--- src/rtl/memory_access.sv ---
// memory_access: MEM stage of the MIPS32 pipeline, producer of the 44-bit mem_wb packet.
//
// Accepts EX/MEM packets over a valid/ready handshake. LW (35) and SW (43) go through a
// variable-latency req/ack data-memory port; all other opcodes pass their ALU result straight
// through with one cycle of latency. Exactly one mem_wb word is produced per clock: either a
// completed instruction or a BUBBLE ({6'd43, 38'b0}). Opcode 43 keeps WB from writing a register.
//
// Ports:
//   clk, reset_n      clock; synchronous active-low reset
//   ex_valid/ex_mem   input packet {opcode[74:69], alu_result[68:37], store_data[36:5], dest[4:0]}
//   ex_ready          combinational, high only in IDLE and out of reset
//   dmem_req/we/addr/wdata   registered data-memory request, held stable while waiting
//   dmem_rdata/ack    data-memory response, sampled only while waiting
//   mem_wb            registered {opcode[43:38], wb_data[37:6], dest[5:1], is_load[0]}
//   mem_err           one-cycle pulse when an access is aborted
//
// Parameter TIMEOUT_CYCLES: wait cycles without ack before the access is aborted (0 = never).
// Optional macro MEM_ALIGN_CHECK_EN: misaligned LW/SW raise mem_err instead of issuing a request.

module memory_access #(
    parameter int unsigned TIMEOUT_CYCLES = 16
) (
    input  logic        clk,
    input  logic        reset_n,
    input  logic        ex_valid,
    input  logic [74:0] ex_mem,
    output logic        ex_ready,
    output logic        dmem_req,
    output logic        dmem_we,
    output logic [31:0] dmem_addr,
    output logic [31:0] dmem_wdata,
    input  logic [31:0] dmem_rdata,
    input  logic        dmem_ack,
    output logic [43:0] mem_wb,
    output logic        mem_err
);

    localparam int unsigned CntW = (TIMEOUT_CYCLES == 0) ? 1 : $clog2(TIMEOUT_CYCLES + 1);
    localparam logic [CntW-1:0] TimeoutVal = CntW'(TIMEOUT_CYCLES);
    localparam bit TimeoutEn = (TIMEOUT_CYCLES != 0);

    localparam logic [5:0]  OpLw   = 6'd35;
    localparam logic [5:0]  OpSw   = 6'd43;
    localparam logic [43:0] Bubble = {6'd43, 38'b0};

    typedef enum logic [0:0] {StIdle, StWait} state_e;

    state_e          state_q, state_d;
    logic            req_q, req_d;
    logic            we_q, we_d;
    logic [31:0]     addr_q, addr_d;
    logic [31:0]     wdata_q, wdata_d;
    logic [5:0]      op_q, op_d;
    logic [4:0]      dest_q, dest_d;
    logic [43:0]     wb_q, wb_d;
    logic            err_q, err_d;
    logic [CntW-1:0] cnt_q, cnt_d;

    logic [5:0]      in_op;
    logic [31:0]     in_alu;
    logic [31:0]     in_sd;
    logic [4:0]      in_dest;
    logic            accept;
    logic            is_mem_op;
    logic            misaligned;
    logic [CntW-1:0] cnt_inc;
    logic            timeout_hit;

    assign in_op   = ex_mem[74:69];
    assign in_alu  = ex_mem[68:37];
    assign in_sd   = ex_mem[36:5];
    assign in_dest = ex_mem[4:0];

    assign ex_ready  = reset_n && (state_q == StIdle);
    assign accept    = ex_valid && ex_ready;
    assign is_mem_op = (in_op == OpLw) || (in_op == OpSw);

`ifdef MEM_ALIGN_CHECK_EN
    assign misaligned = (in_alu[1:0] != 2'b00);
`else
    assign misaligned = 1'b0;
`endif

    assign cnt_inc     = cnt_q + CntW'(1);
    // cnt_q counts completed ack-less wait cycles; this cycle is the last allowed one.
    assign timeout_hit = TimeoutEn && (cnt_inc == TimeoutVal);

    always_comb begin
        state_d = state_q;
        req_d   = req_q;
        we_d    = we_q;
        addr_d  = addr_q;
        wdata_d = wdata_q;
        op_d    = op_q;
        dest_d  = dest_q;
        wb_d    = Bubble;
        err_d   = 1'b0;
        cnt_d   = cnt_q;

        unique case (state_q)
            StIdle: begin
                cnt_d = '0;
                if (accept) begin
                    if (is_mem_op) begin
                        if (misaligned) begin
                            err_d = 1'b1;
                        end else begin
                            op_d    = in_op;
                            dest_d  = in_dest;
                            addr_d  = in_alu;
                            wdata_d = in_sd;
                            we_d    = (in_op == OpSw);
                            req_d   = 1'b1;
                            state_d = StWait;
                        end
                    end else begin
                        wb_d = {in_op, in_alu, in_dest, 1'b0};
                    end
                end
            end
            StWait: begin
                if (dmem_ack) begin
                    // Ack wins over a coincident timeout.
                    req_d   = 1'b0;
                    we_d    = 1'b0;
                    cnt_d   = '0;
                    state_d = StIdle;
                    if (op_q == OpLw) begin
                        wb_d = {OpLw, dmem_rdata, dest_q, 1'b1};
                    end else begin
                        wb_d = {OpSw, wdata_q, dest_q, 1'b0};
                    end
                end else if (timeout_hit) begin
                    req_d   = 1'b0;
                    we_d    = 1'b0;
                    err_d   = 1'b1;
                    cnt_d   = '0;
                    state_d = StIdle;
                end else if (cnt_q != '1) begin
                    // Saturate rather than wrap when timeouts are disabled.
                    cnt_d = cnt_inc;
                end
            end
            default: begin
                state_d = StIdle;
                req_d   = 1'b0;
            end
        endcase
    end

    always_ff @(posedge clk) begin
        if (!reset_n) begin
            state_q <= StIdle;
            req_q   <= 1'b0;
            we_q    <= 1'b0;
            addr_q  <= '0;
            wdata_q <= '0;
            op_q    <= '0;
            dest_q  <= '0;
            wb_q    <= Bubble;
            err_q   <= 1'b0;
            cnt_q   <= '0;
        end else begin
            state_q <= state_d;
            req_q   <= req_d;
            we_q    <= we_d;
            addr_q  <= addr_d;
            wdata_q <= wdata_d;
            op_q    <= op_d;
            dest_q  <= dest_d;
            wb_q    <= wb_d;
            err_q   <= err_d;
            cnt_q   <= cnt_d;
        end
    end

    assign dmem_req   = req_q;
    assign dmem_we    = we_q;
    assign dmem_addr  = addr_q;
    assign dmem_wdata = wdata_q;
    assign mem_wb     = wb_q;
    assign mem_err    = err_q;

endmodule

--- config.mk ---
export PLATFORM = asap7
export DESIGN_NAME = memory_access
export DESIGN_NICKNAME = d
export VERILOG_FILES = /design/src/rtl/memory_access.sv
export SDC_FILE = /design/constraint.sdc
export NUM_CORES = 1
export LEC_CHECK = 0
export BUFFER_PORTS_ARGS = -buffer_cell BUFx4_ASAP7_75t_R
export CORE_MARGIN = 2
export CORE_UTILIZATION = 50
export CORNER = TC
export DETAILED_ROUTE_END_ITERATION = 10
export HOLD_SLACK_MARGIN = 3.0
export PLACE_DENSITY_LB_ADDON = 0.3
export SYNTH_ARGS = -nofsm -noshare
export SYNTH_HDL_FRONTEND = slang
export SYNTH_SLANG_ARGS = --single-unit
--- constraint.sdc ---
# times in ps, capacitances in fF
create_clock -name clk -period 330 [get_ports clk]
set_clock_uncertainty 5 [all_clocks]
set_input_delay 49.5 -clock clk [delete_from_list [all_inputs] [get_ports clk]]
set_output_delay 49.5 -clock clk [all_outputs]
set_load 2 [all_outputs]
# ---- Word-level counts from Yosys, hierarchy flattened
# Index checks and enable logic that the tools add are counted.
dict set report totals {
  regBits 128
  inputBits 111
  output_inout_bits 112
  wordCells 51
}
dict set report classes {
  add_sub_neg 1
  n_eq_ne 9
  mux 25
  n_bitwise 1
  n_reduce_logical 5
}
# op n
set op_table {}
lappend op_table {{$mux W44} 2}
lappend op_table {{$pmux W44 S2} 1}
lappend op_table {{$mux W42} 2}
lappend op_table {{$eq A6 B6 Y1 const B} 3}
lappend op_table {{$mux W5} 3}
lappend op_table {{$mux W1} 12}
lappend op_table {{$pmux W5 S2} 1}
lappend op_table {{$pmux W1 S2} 4}
lappend op_table {{$reduce_and A3 Y1} 2}
lappend op_table {{$add A5 B1 Y5 const B} 1}
lappend op_table {{$eq A5 B5 Y1 const B} 1}
lappend op_table {{$ne A5 B5 Y1 const B} 1}
lappend op_table {{$ne A2 B2 Y1 const B} 2}
lappend op_table {{$ne A4 B2 Y1 const B} 1}
lappend op_table {{$ne A3 B2 Y1 const B} 1}
lappend op_table {{$logic_and A1 B1 Y1} 2}
lappend op_table {{$logic_or A1 B1 Y1} 1}
lappend op_table {{$not A1 Y1} 1}

# ---- Logic depth before layout (Yosys ltp)
dict set report depth {
  word_depth 5
  mapped_depth 6
}

# ---- Worst setup path after synthesis
# Ideal clock, no wire load.
dict set report synth_timing {
  path_kind {reg2reg}
  from {register op_q[0]}
  to {register wb_q[19] (netlist: mem_wb[19])}
  setup_ps 20.5
  arrival_ps 224.1
  path_slack_ps 80.5
  path_stages_with_launch 7
  period_less_slack_ps 249.5
  path_cell_list {DFFHQNx1 -> OR2x2 -> OR5x1 -> BUFx3 -> BUFx3 -> NAND2x1 -> AO32x1}
}
dict set report synth_via {
  elab_chain_cells 4
}
# element line_no
set synth_lines {}
lappend synth_lines {{start: declaration} 53} ;# logic [5:0] op_q, op_d;
lappend synth_lines {{start signal: assignment} 169} ;# op_q <= op_d;
lappend synth_lines {{$eq A6 B6 Y1} 128} ;# if (op_q == OpLw) begin
lappend synth_lines {{$mux W42} 128}
lappend synth_lines {{$mux W42} 122} ;# if (dmem_ack) begin
lappend synth_lines {{$pmux W44 S2} 100} ;# unique case (state_q)
lappend synth_lines {{end signal: assignment} 160} ;# wb_q <= Bubble;
lappend synth_lines {{end signal: assignment} 171} ;# wb_q <= wb_d;
lappend synth_lines {{end: declaration} 55} ;# logic [43:0] wb_q, wb_d;
# No other way between the ends.
# A chain may end at the register's enable or synchronous reset.

# ---- Final worst setup path
dict set report layout_timing {
  from {register op_q[0]}
  to {register wb_q[20] (netlist: mem_wb[20])}
}
# Same word-level chain as after synthesis.

==> impl_metrics.py <==
metrics = {
    "status": {
        "status": "completed",
    },
    "routing": {
        "antenna_left": 0,
        "drc": 0,
        "drtPass1Iterations": 5,
        "vias": 6076,
        "drt_iter0_drc": 182,
        "wl_um": 2040,
        "wl_per_cell_um": 2.25,
        "via_per_inst": 6.70,
    },
    "placed_design": {
        "gp_congestion": 0.560,
        "dpl_worst_slack_ps": 33.4,
        "dp_hpwl_um": 1500,
        "place_area_um2": 93.0,
        "numPortBuffers": 222,
    },
    "clock_network": {
        "postCtsSetupBuffers": 0,
        "cts_buffers": 17,
        "root_buffer": "BUFx4",
        "cts_tree": "done",
        "clkTransAtPathRegs_ps": 14,
        "clkSinkCount": 128,
        "htree_levels": 4,
        "clockBufferDepth": 2,
        "clock_latency_ps": 83,
    },
    "timing": {
        "fin_crit_ps": 286,
        "rsz0062_at_grt": "false",
        "setup_slack_ps": 43.8,
        "min_period_over_period_pct": 86.7,
        "max_freq_mhz": 3490,
        "slew_headroom_pct": 48.6,
        "tightest_slew_ps": 165,
        "setup_violations": 0,
        "finalSetupTns_ps": 0,
        "report.final.slew_viol_count": 0,
        "finalHoldViolations": 0,
    },
    "critical_path": {
        "required_ps": 399,
        "ff2ff_path_depth": 5,
        "cp.arrival_ps": 355,
        "crit_type": "flop to flop",
        "path_max_fanout": 45,
        "cp-start-kind": "flop",
        "crit_path_end_kind": "flop",
    },
    "grt": {
        "grt.overflow.total": 0,
        "grt_max_degree": 75,
        "grt_first_pass_wirelength_um": 3020,
        "grt_pass1_vias": 5698,
        "global_route.usage.total_pct": 9.73,
    },
    "hold_path": {
        "worstHoldPathType": "input port to flop",
        "worst_hold_path.num_cells": 3,
    },
    "power_and_ir_drop": {
        "switchingPower_uw": 215,
        "powerDensity_mw_per_mm2": 10300,
        "p_int_uw": 851,
        "comb_power_share_pct": 9.6,
        "p_seq_share_pct": 44.5,
        "swShare_pct": 20.1,
        "leakage_nw": 110,
        "clockPowerShare_pct": 45.9,
        "ir_worst_vdd_uv": 5510,
    },
    "cells_and_area": {
        "regArea_um2": 37.3,
        "layout_commonest_cell": "BUFx4",
        "nFillCells": 597,
        "drive_gt1_share_pct": 47.9,
        "final_nets": 919,
        "multi_input_area_um2": 23.5,
        "layout_common_cells": "BUFx4 (223), DFFHQNx1 (128), INVx1 (125), AO32x1 (108), BUFx2 (82)",
        "antennaDiodeCount": 0,
        "synthToLayoutAreaGrowth_pct": 48.6,
        "design_area_um2": 104,
    },
    "yosys": {
        "avgSynthCellArea_um2": 0.135,
        "synth_top_area_share_pct": 53.4,
        "synth_top_area_cell": "DFFHQNx1",
        "yosysWarningCount": 1,
        "synth_area_leaders": "DFFHQNx1 (53%), AO32x1 (18%), INVx1 (7.8%)",
        "synth_area_um2": 69.9,
        "synth_seq_area_share_pct": 53.4,
        "synth_seq_cells": 128,
        "syn_inst": 518,
        "synth_fp_nets": 629,
        "synth_cell_type_count": 26,
    },
    "floorplanning": {
        "core_area_um2": 137,
        "start_util_pct": 51.2,
        "die_h_um": 15.8,
        "row_count": 43,
        "ioPinCount": 223,
        "die_area_um2": 250,
        "die_w_um": 15.8,
    },
    "run": {
        "cap_violations": 0,
    },
}
-- per-stage QoR --
stage	total power, mW	utilization [%]	instances	hold slack, ps
after global placement	0.572	68.1	799	45.7
after detailed placement	0.573	68.1	799	46.5
final	1.07	76.0	907	8.38
after global routing	1.09	76.0	907	3.07
after CTS	1.07	76.0	906	5.85
after floorplan	0.520	-	518	44.5
-- state kept, by name, summed over array words and instances, names as in the netlist --
signal and count:
mem_wb 44, dmem_addr 32, dmem_wdata 32, op_q 6, cnt_q 5, dest_q 5
dmem_req 1, dmem_we 1, mem_err 1, state_q 1
-- cells by family (layout without fill, tap and decap cells) --
group	after synthesis	after routing	share of synthesized area [%]
compound gates	119	119	19.8
flops	128	128	53.4
buf+inv	165	468	13.0
simple gates	106	106	13.8
-- power by group through the flow --
stage / combinational (mW) / clock, mW / sequential (mW)
finish: 0.102 / 0.489 / 0.474
floorplan: 0.0332 / 0 / 0.487
detailed placement: 0.0857 / 0 / 0.488
CTS: 0.101 / 0.492 / 0.474
global placement: 0.0851 / 0 / 0.487
global route: 0.106 / 0.507 / 0.474
-- routing by layer --
| metal | GRT usage, % | wire length, um | up-vias |
|---|---|---|---|
| M7 | 0 | 0 | - |
| M6 | 0 | 0 | 0 |
| M5 | 4.82 | 155 | 2 |
| M4 | 6.24 | 346 | 145 |
| M3 | 18.2 | 905 | 530 |
| M2 | 18.7 | 632 | 3055 |
| M1 | - | - | 2344 |
-- critical path: stages, from the launching register on --
cell      delay, ps
DFFHQNx1         56
OR2x2            28
OR5x1            53
BUFx6f           32
OR2x2            42
AO32x1           34
-- timing repair --
| item | CTS | global route |
|---|---|---|
| hold buffers | 75 | 1 |
| gates resized for setup | 0 | 0 |
| hold endpoints to repair | 108 | 1 |
| setup endpoints to repair | 0 | 0 |
-- final cells by class --
cell class	count	share of cell area, %
clock buffers	31	5.07
clock inverters	1	0.0702
inverters	125	5.26
multi-input cells	225	22.6
flip-flops and latches	128	35.9
well taps	86	2.41
repair buffers	311	28.6
-- final timing paths --
kind	startpoint	endpoint	slack, ps
worst max-delay path	op_q[0]$_SDFFE_PN0P_	mem_wb[20]$_SDFF_PN0_	44
worst min-delay path	dmem_ack	cnt_q[4]$_SDFFE_PN0P_	8
worst max register to register	op_q[0]$_SDFFE_PN0P_	mem_wb[20]$_SDFF_PN0_	44
worst min register to register	op_q[1]$_SDFFE_PN0P_	op_q[1]$_SDFFE_PN0P_	46
-- cells in the mapped netlist --
cell type / number
INVx1: 125
OR3x1: 4
BUFx4f: 3
AOI22x1: 1
NAND2x1: 35
BUFx2: 25
AO21x1: 2
AND4x1: 1
OAI21x1: 4
NAND3x1: 1
BUFx6f: 7
DFFHQNx1: 128
BUFx3: 5
AND3x1: 8
AOI21x1: 1
OA21x2: 1
OR4x1: 1
AO22x1: 1
AND2x2: 13
NAND3x2: 1
OR5x1: 2
NOR2x1: 5
OA211x2: 1
OR2x2: 34
AND5x1: 1
AO32x1: 108
Power figures use the tool's default switching activity.
